## config.mk

```make
export PLATFORM = asap7
export DESIGN_NAME = fir_ctrl
export DESIGN_NICKNAME = d
export VERILOG_FILES = /design/src/rtl/fir_ctrl.sv
export SDC_FILE = /design/constraint.sdc
export NUM_CORES = 1
export LEC_CHECK = 0
export BUFFER_PORTS_ARGS = -buffer_cell BUFx3_ASAP7_75t_R
export CAP_MARGIN = 20
export CORE_ASPECT_RATIO = 0.7
export CORE_MARGIN = 0.75
export CORE_UTILIZATION = 45
export CORNER = TC
export CTS_CLUSTER_SIZE = 28
export DETAILED_ROUTE_END_ITERATION = 16
export PLACE_DENSITY = 0.83
export SKIP_CTS_REPAIR_TIMING = 1
export SLEW_MARGIN = 20
export SYNTH_ARGS = -nofsm -noshare
export SYNTH_HDL_FRONTEND = slang
export SYNTH_SLANG_ARGS = --single-unit
```

## constraint.sdc

```tcl
# times in ps, capacitances in fF
create_clock -name clk -period 280 [get_ports clk]
set_clock_uncertainty 20 [all_clocks]
set_input_delay 0 -clock clk [delete_from_list [all_inputs] [get_ports clk]]
set_output_delay 0 -clock clk [all_outputs]
set_load 0.5 [all_outputs]
```

## src/rtl/fir_ctrl.sv

```systemverilog
// fir_ctrl: control FSM for a chained-MAC FIR filter.
//   Loads N_TAPS coefficients from a cfg beat stream into the tap registers,
//   clears the chain, then streams samples into the chain. A LAT-deep token
//   shift register tracks which chain outputs belong to real samples, so
//   m_valid pulses exactly once per accepted sample. A flush drains the chain
//   with LAT zero samples and pulses done afterwards.
// Ports:
//   clk, rst                          clock, async active-high reset
//   cfg_start, cfg_valid/ready, data  coefficient load control and beats
//   coeff_we/addr/wdata               tap coefficient write port
//   s_valid/ready, s_data             sample input stream
//   flush                             drain request (honoured in RUN only)
//   chain_clr/en/data, chain_result   tap chain control and last-tap output
//   m_valid, m_data                   filtered result (no backpressure)
//   busy, done                        status: not IDLE/RUN; end-of-flush pulse
module fir_ctrl #(
  parameter int unsigned N_TAPS    = 8,
  parameter int unsigned DIM_DATA  = 16,
  parameter int unsigned DIM_COEFF = 16,
  parameter int unsigned DIM_ACC   = 32,
  parameter int unsigned LAT       = N_TAPS + 1
) (
  input  logic                       clk,
  input  logic                       rst,
  input  logic                       cfg_start,
  input  logic                       cfg_valid,
  output logic                       cfg_ready,
  input  logic [DIM_COEFF-1:0]       cfg_data,
  output logic                       coeff_we,
  output logic [$clog2(N_TAPS)-1:0]  coeff_addr,
  output logic [DIM_COEFF-1:0]       coeff_wdata,
  input  logic                       s_valid,
  output logic                       s_ready,
  input  logic [DIM_DATA-1:0]        s_data,
  input  logic                       flush,
  output logic                       chain_clr,
  output logic                       chain_en,
  output logic [DIM_DATA-1:0]        chain_data,
  input  logic [DIM_ACC-1:0]         chain_result,
  output logic                       m_valid,
  output logic [DIM_ACC-1:0]         m_data,
  output logic                       busy,
  output logic                       done
);

  localparam int unsigned AW = $clog2(N_TAPS);
  localparam int unsigned CW = $clog2(LAT + 1);

  typedef enum logic [2:0] {StIdle, StLoad, StClear, StRun, StFlush} state_e;

  state_e         r_state, w_state_d;
  logic [AW-1:0]  r_idx, w_idx_d, w_load_idx;
  logic [CW-1:0]  r_flush_cnt, w_flush_cnt_d;
  logic [LAT-1:0] r_vsr, w_vsr_d;
  logic           r_m_valid, w_m_valid_d;
  logic [DIM_ACC-1:0] r_m_data;
  logic           r_done, w_done_d;

  logic           w_tok_in, w_clr_tok, w_chain_en, w_clr_state;
  logic           w_cfg_ready, w_coeff_we, w_s_ready;

  always_comb begin
    w_state_d     = r_state;
    w_idx_d       = r_idx;
    w_flush_cnt_d = r_flush_cnt;
    w_load_idx    = r_idx;
    w_tok_in      = 1'b0;
    w_clr_tok     = 1'b0;
    w_chain_en    = 1'b0;
    w_clr_state   = 1'b0;
    w_cfg_ready   = 1'b0;
    w_coeff_we    = 1'b0;
    w_s_ready     = 1'b0;
    w_done_d      = 1'b0;
    unique case (r_state)
      StIdle: begin
        if (cfg_start) begin
          w_state_d = StLoad;
          w_idx_d   = '0;
        end
      end
      StLoad: begin
        w_cfg_ready = 1'b1;
        // A restart pulse lands any same-cycle beat at index 0.
        w_load_idx  = cfg_start ? '0 : r_idx;
        w_idx_d     = w_load_idx;
        if (cfg_valid) begin
          w_coeff_we = 1'b1;
          if (w_load_idx == AW'(N_TAPS - 1)) begin
            w_state_d = StClear;
          end else begin
            w_idx_d = w_load_idx + AW'(1);
          end
        end
      end
      StClear: begin
        w_clr_state = 1'b1;
        w_clr_tok   = 1'b1;
        w_state_d   = StRun;
      end
      StRun: begin
        if (cfg_start) begin
          w_state_d     = StLoad;
          w_idx_d       = '0;
          w_flush_cnt_d = '0;
          w_clr_tok     = 1'b1;
        end else begin
          w_s_ready  = 1'b1;
          w_chain_en = s_valid;
          w_tok_in   = s_valid;
          if (flush) begin
            w_state_d     = StFlush;
            w_flush_cnt_d = CW'(LAT);
          end
        end
      end
      StFlush: begin
        if (cfg_start) begin
          w_state_d     = StLoad;
          w_idx_d       = '0;
          w_flush_cnt_d = '0;
          w_clr_tok     = 1'b1;
        end else begin
          w_chain_en = 1'b1;
          if (r_flush_cnt <= CW'(1)) begin
            w_state_d     = StRun;
            w_flush_cnt_d = '0;
            w_done_d      = 1'b1;
          end else begin
            w_flush_cnt_d = r_flush_cnt - CW'(1);
          end
        end
      end
      default: w_state_d = StIdle;
    endcase
  end

  // Tokens move only with the chain; a token leaving the last stage means the
  // chain output in this cycle is the result for a real sample.
  always_comb begin
    w_vsr_d     = r_vsr;
    w_m_valid_d = 1'b0;
    if (w_clr_tok) begin
      w_vsr_d = '0;
    end else if (w_chain_en) begin
      w_vsr_d     = (r_vsr << 1) | LAT'(w_tok_in);
      w_m_valid_d = r_vsr[LAT-1];
    end
  end

  always_ff @(posedge clk or posedge rst) begin
    if (rst) begin
      r_state     <= StIdle;
      r_idx       <= '0;
      r_flush_cnt <= '0;
      r_vsr       <= '0;
      r_m_valid   <= 1'b0;
      r_m_data    <= '0;
      r_done      <= 1'b0;
    end else begin
      r_state     <= w_state_d;
      r_idx       <= w_idx_d;
      r_flush_cnt <= w_flush_cnt_d;
      r_vsr       <= w_vsr_d;
      r_m_valid   <= w_m_valid_d;
      r_done      <= w_done_d;
      if (w_m_valid_d) begin
        r_m_data <= chain_result;
      end
    end
  end

  assign cfg_ready   = w_cfg_ready;
  assign coeff_we    = w_coeff_we;
  assign coeff_addr  = w_coeff_we ? w_load_idx : '0;
  assign coeff_wdata = w_coeff_we ? cfg_data : '0;
  assign s_ready     = w_s_ready;
  assign chain_en    = w_chain_en;
  assign chain_data  = w_tok_in ? s_data : '0;
  // Reset holds the chain cleared without waiting for a clock.
  assign chain_clr   = w_clr_state | rst;
  assign m_valid     = r_m_valid;
  assign m_data      = r_m_data;
  assign busy        = (r_state == StLoad) || (r_state == StClear) || (r_state == StFlush);
  assign done        = r_done;

endmodule

```

Word-level counts from Yosys, hierarchy flattened
Cells that the tools add are included.
{ "totals": {"ff_bits": 53, "in_bits": 70, "out_inout_bits": 75, "elab_cells": 71} }
{ "op_classes": {"addsub": 2, "n_lt_le_gt_ge": 1, "n_eq_ne": 10, "n_mux": 39, "bitwise_logic": 2, "reduce_logical": 10} }
{ "op_table": {"columns": ["operator", "n"], "rows": [
  ["$mux W3", 12],
  ["$mux W16", 2],
  ["$mux W9", 2],
  ["$mux W4", 4],
  ["$pmux W3 S5", 1],
  ["$mux W1", 14],
  ["$or A9 B1 Y9", 1],
  ["$pmux W4 S2", 1],
  ["$eq A3 B2 Y1 const B", 2],
  ["$eq A3 B3 Y1 const B", 2],
  ["$ne A2 B2 Y1 const B", 3],
  ["$ne A3 B3 Y1 const B", 2],
  ["$pmux W3 S2", 1],
  ["$reduce_bool A2 Y1", 3],
  ["$reduce_and A5 Y1", 1],
  ["$le A4 B1 Y1 const B", 1],
  ["$pmux W1 S2", 2],
  ["$sub A4 B1 Y4 const B", 1],
  ["$add A3 B1 Y3 const B", 1],
  ["$eq A3 B1 Y1 const B", 1],
  ["$logic_not A3 Y1", 1],
  ["$reduce_or A3 Y1", 1],
  ["$logic_or A1 B1 Y1", 2],
  ["$reduce_and A2 Y1", 1],
  ["2 further kinds", 2]
]} }

Depth between registers and ports, before layout
Gate-level depths: netlist of the first run.
{ "logic_depth": {"ltp_word": 5, "ltp_mapped": 10, "mapped_depth_nobuf": 7} }

Worst setup path after synthesis of the first run
Ideal clock, no wire load.
{ "synth_timing": {"kind": "reg2reg", "startpoint": "reg r_state[0]", "endpoint": "reg r_vsr[8]", "arrival_ps": 235.6, "t_required_ps": 232.7, "path_slack_ps": -2.9, "stages_incl_launch_ff": 8, "period_less_slack_ps": 282.9, "path_cell_list": "DFFASRHQNx1 > BUFx6f > AND2x2 > AND2x2 > AO32x1 > BUFx2 > OR3x1 > OAI21x1"} }
{ "synth_between": {"elab_chain_cells": 4} }
{ "synth_rtl": {"columns": ["item", "line", "text"], "rows": [
  ["start, declared", "51", "state_e r_state, w_state_d;"],
  ["start signal, assigned", "153", "r_state <= StIdle;"],
  ["start signal, assigned", "161", "r_state <= w_state_d;"],
  ["$eq A3 B3 Y1 / $eq A3 B2 Y1 (equally long branches)", "75", "unique case (r_state)"],
  ["$reduce_or A2 Y1 (no source line)", null, null],
  ["$pmux W1 S2", "75", null],
  ["$mux W9 / $reduce_bool A2 Y1 (equally long branches)", null, null],
  ["end signal, assigned", "164", "r_vsr <= w_vsr_d;"],
  ["end, declared", "54", "logic [LAT-1:0] r_vsr, w_vsr_d;"]
]} }
Parallel ways exist; a longest one is shown, timed or not.
A chain may end at the register's enable or synchronous reset.

Final worst setup path of the first run
{ "layout_timing": {"startpoint": "reg r_state[0]", "endpoint": "out coeff_addr[0]"} }
{ "layout_between": {"elab_chain_cells": 3} }
{ "layout_rtl": {"columns": ["item", "line", "text"], "rows": [
  ["$eq A3 B1 Y1 *", "75", null],
  ["$mux W3 / $mux W1 (equally long branches)", "75", null],
  ["$mux W3 *", "175", "assign coeff_addr = w_coeff_we ? w_load_idx : '0;"],
  ["end, declared", "30", "output logic [$clog2(N_TAPS)-1:0] coeff_addr,"]
]} }
Every way passes the cells marked *; elsewhere a longest branch is shown, timed or not.

==> results of run 1 <==
metal layers:
metal / up-vias / wire, µm / track usage [%]
M1: 1559 / - / -
M2: 2171 / 410 / 21.7
M3: 386 / 588 / 16.5
M4: 85 / 180 / 4.59
M5: 0 / 59 / 3.23
M6: 0 / 0 / 0
M7: - / 0 / 0
report_power, final:
group	total (mW)	internal [mW]	switching [mW]
logic	0.727	0.431	0.297
registers	0.405	0.358	0.0471
clock network	0.127	0.0537	0.0736
cell type report:
class	instances	area, µm²
timing repair buffer	292	25.8
tap	58	1.69
fill	358	18.2
tie	53	2.32
clock buffer	7	0.787
inverter	52	2.51
clock inverter	1	0.117
sequential	53	20.1
multi-input combinational	173	18.9
cell usage after synthesis (all sizes together):
cell / count / area share (%)
AND4: 2 / 0.48
XNOR2: 1 / 0.38
AO211: 1 / 0.55
AND3: 23 / 4.8
OA21: 37 / 8.9
AO22: 3 / 0.93
OR2: 35 / 7.2
OA22: 1 / 0.34
AOI21: 1 / 0.28
OR4: 2 / 0.48
INV: 52 / 5.8
OAI21: 4 / 1.1
OR3: 4 / 0.83
AOI211: 10 / 4.1
XOR2: 1 / 0.38
AOI22: 2 / 0.69
AND2: 28 / 5.8
BUF: 19 / 5.0
OAI22: 4 / 1.4
NAND2: 6 / 1.4
NOR2: 2 / 0.41
AO32: 1 / 0.28
AO21: 5 / 1.0
TIEHI: 1 / 0.10
DFFASRHQN: 53 / 47
stage by stage:
step	utilization, %	power [mW]	worst slack [ps]	std cells	hold slack [ps]
3_5_place_dp	64.8	1.01	1.55	550	6.07
6_report	79.9	1.26	-40.0	689	3.75
5_1_grt	79.9	1.30	-47.6	689	2.25
2_1_floorplan	-	0.795	3.18	350	-9.54
4_1_cts	65.8	1.13	-56.6	558	-61.8
3_3_place_gp	64.8	0.997	6.60	550	5.40
worst max-delay path: stages, from the launching register on:
cell and delay [ps]:
DFFASRHQNx1_ASAP7_75t_R 75, BUFx6f_ASAP7_75t_R 30, INVx4_ASAP7_75t_R 9, AND3x4_ASAP7_75t_R 31
NAND2x2_ASAP7_75t_R 13, INVx3_ASAP7_75t_R 15, BUFx6f_ASAP7_75t_R 19, AND3x2_ASAP7_75t_R 29
BUFx3_ASAP7_75t_R 17
registers in the layout (all words and copies together), names as in the netlist:
| register | count |
|---|---|
| m_data | 32 |
| r_vsr | 9 |
| r_flush_cnt | 4 |
| r_idx | 3 |
| r_state | 3 |
| done | 1 |
| m_valid | 1 |
worst paths after layout:
kind                             endpoint            start  slack [ps]
setup / recovery            coeff_addr[0]       r_state[0]         -40
max in group asynchronous       m_data[4]              rst         182
hold / removal                  m_data[8]  chain_result[8]           4
min in group asynchronous      r_state[1]              rst           5
hold reg to reg            r_flush_cnt[3]   r_flush_cnt[3]          37
setup reg to reg                 r_idx[0]       r_state[0]          -6
logic make-up after synthesis:
logic type	count (synthesis)
buffers and inverters	71
DFF	53
other	1
and+or+nand+nor	102
xor gates and xnor gates	2
AOI/OAI and AO/OA	69
cell usage in the layout, fill, tap and decap left out, types with 10 or more instances in the layout:
master                   Yosys  routed
BUFx2_ASAP7_75t_R            5     114
OR2x2_ASAP7_75t_R           35      35
TIEHIx1_ASAP7_75t_R          1      53
DFFASRHQNx1_ASAP7_75t_R     53      53
AND2x4_ASAP7_75t_R           0      16
BUFx6f_ASAP7_75t_R           8      33
AOI211x1_ASAP7_75t_R        10      10
BUFx3_ASAP7_75t_R            4     146
OA21x2_ASAP7_75t_R          37      37
INVx1_ASAP7_75t_R           47      46
AND2x2_ASAP7_75t_R          28      12
AND3x1_ASAP7_75t_R          22      20
==> impl_metrics.csv, run 1 <==
group,metric,value,unit
detailed_routing,routed_wl_per_cell,1.80,µm
synth,postSynthRegisterBits,53,
timing,period_share,114,%
clocking,clk_pin_slew_worst_paths,30,ps
timing,maxSlewViolCount,0,
die,die_x,13.1,µm
detailed_routing,drt-pass1-iter-count,3,
die,core_area,90.5,µm²
synth,main_combinational_cell_family_by_area_after_synthesis,"simple AND/OR/NAND/NOR gates",
synth,synthSimpleGateAreaFrac,21.3,%
setup_path,timing.critical_path.arrival,300,ps
detailed_routing,postRouteAntennaNets,0,
die,floorplan.rows,29,
global_route,first_global_vias,3347,
timing,grt_setup_unrepaired,"true",
setup_path,worst-setup-path-type,"reg -> out",
timing,fmax,3.12,GHz
detailed_routing,drt-vias-per-instance,6.10,
timing,setup_viol,42,
synth,synth_warnings,1,
setup_path,worst-endpoint-required,260,ps
power,irDropWorstVdd,5.66,mV
clocking,cts_htree_levels,2,
flow_run,max_cap_viol_count,0,
cells_and_area,fraction_of_final_layout_cells_with_drive_strength_greater_than_1,65.9,%
clocking,clock-sinks,53,
synth,synthAdderAreaFrac,0,%
timing,timing.final.crit_period,320,ps
die,floorplan.io_pins,145,
place,post-dp-hpwl,748,µm
timing,hold_viol,0,
die,initial_core_util,46.9,%
clocking,cts_buffers,5,
timing,setup-tns-final,-1244,ps
global_route,gr-usage-all-layers,9.30,%
clocking,tritoncts,"done",
synth,synthCells,298,
timing,relative_max_transition_margin,66.8,%
synth,area_fraction_in_compound_gates_after_synthesis,19.6,%
synth,post_synth_xor_area_fraction,0.756,%
outcome,status,"complete, but fails checks",
global_route,grt_first_pass_wirelength,1500,µm
timing,max_slew.worst_pin.slew,106,ps
detailed_routing,routed_wirelength,1240,µm
power,leak_pwr,69.4,nW
die,design.die.area,126,µm²
power,cell_area_power_density,17400,nW/µm²
worst_hold_path,min_path_type,"in -> reg",
clocking,clock_latency,59,ps
setup_path,r2r.worst_path.cells,9,
die,fp.dieH,9.62,µm
cells_and_area,syn_to_final_growth,70.4,%
clocking,ctsRootBufferMaster,"BUFx4_ASAP7_75t_R",
synth,seq_area_frac_synth,47.4,%
worst_hold_path,holdPathStages,6,
global_route,grt_start_max_net_pins,34,
setup_path,start_kind,"register",
clocking,clock_tree.buffer_depth,2,
synth,synthDistinctLibCells,32,
cells_and_area,n_antenna_cell,0,
cells_and_area,final_net_count,700,
detailed_routing,drc,0,
detailed_routing,initial_drt_markers,93,
outcome,violations_in_the_final_reports,"setup timing",
setup_path,cp_capture_type,"output pin",
synth,netlist_area,42.4,µm²
timing,final_critical_path_setup_slack,-40.0,ps
setup_path,maximum_fanout_along_the_worst_path,5,
place,routabilityCongestion,0.541,
detailed_routing,vias,4201,
global_route,global_route.overflow_total,0,
place,post_dp_cell_area,58.6,µm²
cells_and_area,final_cell_area_excluding_filler_cells,72.3,µm²
place,port_buffers,144,
synth,syn_area_per_cell,0.142,µm²
No activity file was read; power rests on OpenSTA's default activity.
==> inputs of run 2 (changes only) <==
--- a/config.mk
+++ b/config.mk
@@ -7,9 +7,11 @@
 export LEC_CHECK = 0
 export BUFFER_PORTS_ARGS = -buffer_cell BUFx3_ASAP7_75t_R
 export CAP_MARGIN = 20
+export CELL_PAD_IN_SITES_DETAIL_PLACEMENT = 0
+export CELL_PAD_IN_SITES_GLOBAL_PLACEMENT = 1
 export CORE_ASPECT_RATIO = 0.7
 export CORE_MARGIN = 0.75
-export CORE_UTILIZATION = 45
+export CORE_UTILIZATION = 34
 export CORNER = TC
 export CTS_CLUSTER_SIZE = 28
 export DETAILED_ROUTE_END_ITERATION = 16
==> impl_metrics.csv, run 2 (same netlist as run 1, synthesis figures left out) <==
group,metric,value,unit
detailed_routing,initial_drt_markers,52,
global_route,gr-usage-all-layers,7.27,%
timing,relative_max_transition_margin,57.7,%
detailed_routing,routedLengthm2,445,µm
power,irDropWorstVdd,4.61,mV
setup_path,r2r.worst_path.cells,8,
place,preCtsSetupSlack,-2.20,ps
flow_run,max_cap_viol_count,0,
clocking,ctsRootBufferMaster,"BUFx4_ASAP7_75t_R",
timing,timing.final.crit_period,310,ps
timing,period_share,111,%
place,post-dp-hpwl,768,µm
clocking,clock_tree.buffer_depth,2,
setup_path,r2r-end,"m_data[23]",
timing,setup_viol,74,
cells_and_area,n_antenna_cell,0,
timing,maxSlewViolCount,0,
clocking,cts_htree_levels,2,
global_route,global_route.overflow_total,0,
clocking,tritoncts,"done",
power,cell_area_power_density,16800,nW/µm²
setup_path,worst-endpoint-required,260,ps
detailed_routing,drt-pass1-iter-count,3,
power,leak_pwr,70.8,nW
cells_and_area,utilization,59.8,%
die,floorplan.io_pins,145,
detailed_routing,drt-vias-per-instance,5.81,
clocking,cts_buffers,5,
cells_and_area,most-common-layout-cells,"163 x BUFx3_ASAP7_75t_R, 115 x BUFx2_ASAP7_75t_R, 53 x DFFASRHQNx1_ASAP7_75t_R, 53 x TIEHIx1_ASAP7_75t_R, 46 x INVx1_ASAP7_75t_R",
worst_hold_path,min_path_type,"in -> reg",
die,initial_core_util,34.6,%
detailed_routing,wl_m3,557,µm
worst_hold_path,worst_hold_path.endpoint,"m_data[20]",
timing,grt_setup_unrepaired,"true",
outcome,status,"complete, but fails checks",
worst_hold_path,hold_path_startpoint,"chain_result[20]",
die,design.die.area,161,µm²
timing,final_critical_path_setup_slack,-29.9,ps
cells_and_area,final_cell_area_excluding_filler_cells,73.2,µm²
setup_path,setup.reg_to_reg.worst_slack,-16,ps
detailed_routing,m4RoutedLength,158,µm
global_route,grt_start_max_net_pins,34,
detailed_routing,routed_wl_per_cell,1.67,µm
worst_hold_path,holdPathStages,6,
detailed_routing,drc,0,
die,floorplan.rows,34,
setup_path,start_kind,"register",
cells_and_area,syn_to_final_growth,72.5,%
die,core_area,122,µm²
timing,setup-tns-final,-1341,ps
die,die_x,14.8,µm
detailed_routing,vias,4157,
outcome,violations_in_the_final_reports,"setup timing",
cells_and_area,largest_register_ff_count,32,
clocking,clock_latency,59,ps
setup_path,r2r_start,"r_state[0]",
setup_path,timing.critical_path.arrival,290,ps
die,fp.dieH,10.8,µm
place,port_buffers,144,
global_route,grt_first_pass_wirelength,1560,µm
place,post_dp_cell_area,59.4,µm²
timing,hold_viol,0,
global_route,first_global_vias,3337,
setup_path,cp_capture_type,"output pin",
timing,fmax,3.23,GHz
timing,max_slew.worst_pin.slew,135,ps
setup_path,maximum_fanout_along_the_worst_path,8,
clocking,clock-sinks,53,
cells_and_area,final_common_cell,"BUFx3_ASAP7_75t_R",
clocking,clk_pin_slew_worst_paths,30,ps
setup_path,worst-setup-path-type,"reg -> out",
detailed_routing,routed_wirelength,1200,µm
place,routabilityCongestion,0.562,
cells_and_area,fraction_of_final_layout_cells_with_drive_strength_greater_than_1,66.8,%
detailed_routing,postRouteAntennaNets,0,
cells_and_area,final_net_count,716,
run 2: metrics by stage:
step           hold WS (ps)  total power, mW  cells
2_1_floorplan         -9.54            0.795    350
4_1_cts               -61.0             1.12    572
6_report               2.77             1.23    715
3_5_place_dp           7.97             1.02    564
3_3_place_gp           7.19             1.01    564
5_1_grt              0.0254             1.28    715
run 2: cell type report:
cell class              instances  area, µm²
repair inverters                3      0.350
clock inverters                 2      0.175
multi-input cells             173       18.5
flip-flops and latches         53       20.1
tie cells                      53       2.32
well taps                      68       1.98
fillers                       605       49.3
repair buffers                305       26.6
clock buffers                   6      0.583
inverters                      52       2.55
run 2: critical path: stages, from the launching register on:
cell and delay, ps:
DFFASRHQNx1_ASAP7_75t_R 71, BUFx3_ASAP7_75t_R 31, NOR2x2_ASAP7_75t_R 12, BUFx3_ASAP7_75t_R 19, AND3x4_ASAP7_75t_R 30, BUFx6f_ASAP7_75t_R 22
AND3x1_ASAP7_75t_R 25, BUFx3_ASAP7_75t_R 17
run 2: how the worst max path moves through the flow:
stage / startpoint / end / slack (ps) / cells after the start
final: r_state[0] / chain_data[4] / -30 / 7
after global routing: r_state[0] / chain_data[4] / -38 / 7
after CTS: r_state[0] / chain_data[14] / -53 / 7
after detailed placement: r_state[2] / m_data[15] / -2 / 5
after global placement: r_state[2] / m_data[3] / 3 / 5
after floorplan: r_state[0] / r_vsr[8] / 3 / 7
run 2: report_power, final:
group | switching, mW | internal [mW]
sequential | 0.0457 | 0.358
combinational | 0.288 | 0.428
clock | 0.0723 | 0.0396
run 2: layer usage:
| metal | track usage, % | vias to the layer above | share of wire (%) |
|---|---|---|---|
| M7 | 0 | - | 0 |
| M6 | 0 | 0 | 0 |
| M5 | 1.90 | 0 | 2.8 |
| M4 | 4.28 | 63 | 13 |
| M3 | 12.2 | 338 | 47 |
| M2 | 17.7 | 2165 | 37 |
| M1 | - | 1591 | - |
==> inputs of run 3 (changes only) <==
--- a/config.mk
+++ b/config.mk
@@ -10,7 +10,6 @@
 export CELL_PAD_IN_SITES_DETAIL_PLACEMENT = 0
 export CELL_PAD_IN_SITES_GLOBAL_PLACEMENT = 1
 export CORE_ASPECT_RATIO = 0.7
-export CORE_MARGIN = 0.75
 export CORE_UTILIZATION = 34
 export CORNER = TC
 export CTS_CLUSTER_SIZE = 28
==> impl_metrics.csv, run 3 (same netlist as run 1, synthesis figures left out) <==
group,metric,value,unit
detailed_routing,drc,0,
die,floorplan.rows,34,
clocking,ctsRootBufferMaster,"BUFx4_ASAP7_75t_R",
clocking,clock_latency,63,ps
place,port_buffers,144,
clocking,clock_tree.buffer_depth,2,
timing,maxSlewViolCount,0,
power,totalPowerFinal,1.24,mW
timing,fmax,3.25,GHz
clocking,clock-sinks,53,
outcome,violations_in_the_final_reports,"hold timing, setup timing",
worst_hold_path,min_path_type,"in -> reg",
detailed_routing,initial_drt_markers,68,
timing,relative_max_transition_margin,57.6,%
detailed_routing,routedLengthm2,459,µm
die,initial_core_util,34.8,%
die,floorplan.io_pins,145,
detailed_routing,m4RoutedLength,199,µm
cells_and_area,syn_to_final_growth,72.0,%
detailed_routing,postRouteAntennaNets,0,
setup_path,worst-endpoint-required,260,ps
cells_and_area,final_net_count,717,
global_route,global_route.overflow_total,0,
detailed_routing,routed_wirelength,1270,µm
place,post-dp-hpwl,824,µm
cells_and_area,fraction_of_final_layout_cells_with_drive_strength_greater_than_1,67.0,%
detailed_routing,wl_m3,566,µm
place,post_dp_cell_area,59.4,µm²
timing,max_slew.worst_pin.slew,136,ps
outcome,status,"complete, but fails checks",
clocking,tritoncts,"done",
power,cell_area_power_density,17100,nW/µm²
timing,final.hold.worst_slack,-15.7,ps
clocking,cts_buffers,5,
global_route,grt_start_max_net_pins,34,
die,die_x,15.3,µm
global_route,gr-usage-all-layers,7.20,%
place,routabilityCongestion,0.594,
timing,period_share,110,%
detailed_routing,drt-vias-per-instance,5.81,
die,design.die.area,174,µm²
flow_run,max_cap_viol_count,0,
cells_and_area,final_common_cell,"BUFx3_ASAP7_75t_R",
timing,setup_viol,83,
timing,final_critical_path_setup_slack,-27.9,ps
timing,hold_viol,6,
cells_and_area,final_cell_area_excluding_filler_cells,72.9,µm²
setup_path,cp_capture_type,"output pin",
global_route,grt_first_pass_wirelength,1610,µm
clocking,cts_htree_levels,2,
timing,grt_setup_unrepaired,"true",
setup_path,start_kind,"register",
cells_and_area,largest_register_ff_count,32,
die,fp.dieH,11.3,µm
detailed_routing,routed_wl_per_cell,1.78,µm
clocking,clk_pin_slew_worst_paths,35,ps
power,irDropWorstVdd,5.19,mV
cells_and_area,n_antenna_cell,0,
setup_path,worst-setup-path-type,"reg -> out",
detailed_routing,drt-pass1-iter-count,3,
power,leak_pwr,69.2,nW
cells_and_area,most-common-layout-cells,"162 x BUFx3_ASAP7_75t_R, 120 x BUFx2_ASAP7_75t_R, 53 x DFFASRHQNx1_ASAP7_75t_R, 53 x TIEHIx1_ASAP7_75t_R, 46 x INVx1_ASAP7_75t_R",
die,core_area,122,µm²
setup_path,timing.critical_path.arrival,288,ps
timing,timing.final.crit_period,308,ps
detailed_routing,vias,4163,
setup_path,maximum_fanout_along_the_worst_path,3,
global_route,first_global_vias,3211,
## run 3: changes by cell type in the layout (fill, tap and decap cells not counted), sizes merged
cell   change
AO211      +1
BUF        -1
INV        +1
## run 3: layout make-up
type / instances / area [µm²]
timing repair buffer: 305 / 26.2
fill: 573 / 49.0
sequential: 53 / 20.1
multi-input combinational: 174 / 18.5
inverter: 52 / 2.55
tie: 53 / 2.32
clock buffer: 5 / 0.510
tap: 68 / 1.98
timing repair inverter: 3 / 0.379
clock inverter: 3 / 0.321
## run 3: critical path, cell delays in order (launching register included)
cell and delay [ps]:
DFFASRHQNx1_ASAP7_75t_R 75, BUFx6f_ASAP7_75t_R 28, INVx4_ASAP7_75t_R 8, AND3x4_ASAP7_75t_R 29, NAND2x2_ASAP7_75t_R 13, BUFx6f_ASAP7_75t_R 19
OR3x1_ASAP7_75t_R 26, INVx1_ASAP7_75t_R 10, BUFx3_ASAP7_75t_R 16
## run 3: through the flow
| step | setup TNS (ps) | worst slack, ps | utilization (%) | hold slack, ps | instances |
|---|---|---|---|---|---|
| CTS | -1650 | -51.7 | 49.4 | -63.6 | 574 |
| detailed placement | 0 | 3.52 | 48.7 | 7.72 | 566 |
| global placement | 0 | 8.66 | 48.7 | 7.12 | 566 |
| floorplan | 0 | 3.18 | - | -9.54 | 350 |
| finish | -1423 | -27.9 | 59.8 | -15.7 | 716 |
| global route | -1965 | -35.8 | 59.8 | -18.7 | 716 |
## run 3: report_power, final
part	leakage (nW)	total (mW)	internal, mW	switching, mW
combinational	59.3	0.718	0.427	0.291
clock	1.01	0.122	0.0397	0.0820
sequential	8.97	0.404	0.358	0.0458
total	69.2	1.24	0.825	0.419
## run 3: path summary, 6_finish.rpt
kind | slack (ps) | depth (start not counted) | endpoint | start
worst min-delay path | -16 | 5 | m_data[30] | chain_result[30]
worst max register to register | -16 | 7 | m_data[12] | r_state[1]
max in group asynchronous | 170 | 7 | m_data[16] | rst
worst max-delay path | -28 | 8 | coeff_addr[1] | r_state[0]
worst min register to register | 36 | 1 | r_flush_cnt[3] | r_flush_cnt[3]
min in group asynchronous | 3 | 7 | r_flush_cnt[1] | rst
## run 3: metal layers
| metal | GRT usage (%) | share of wire (%) |
|---|---|---|
| M7 | 0 | 0 |
| M6 | 0 | 0 |
| M5 | 2.01 | 3.6 |
| M4 | 5.09 | 16 |
| M3 | 11.4 | 45 |
| M2 | 17.4 | 36 |
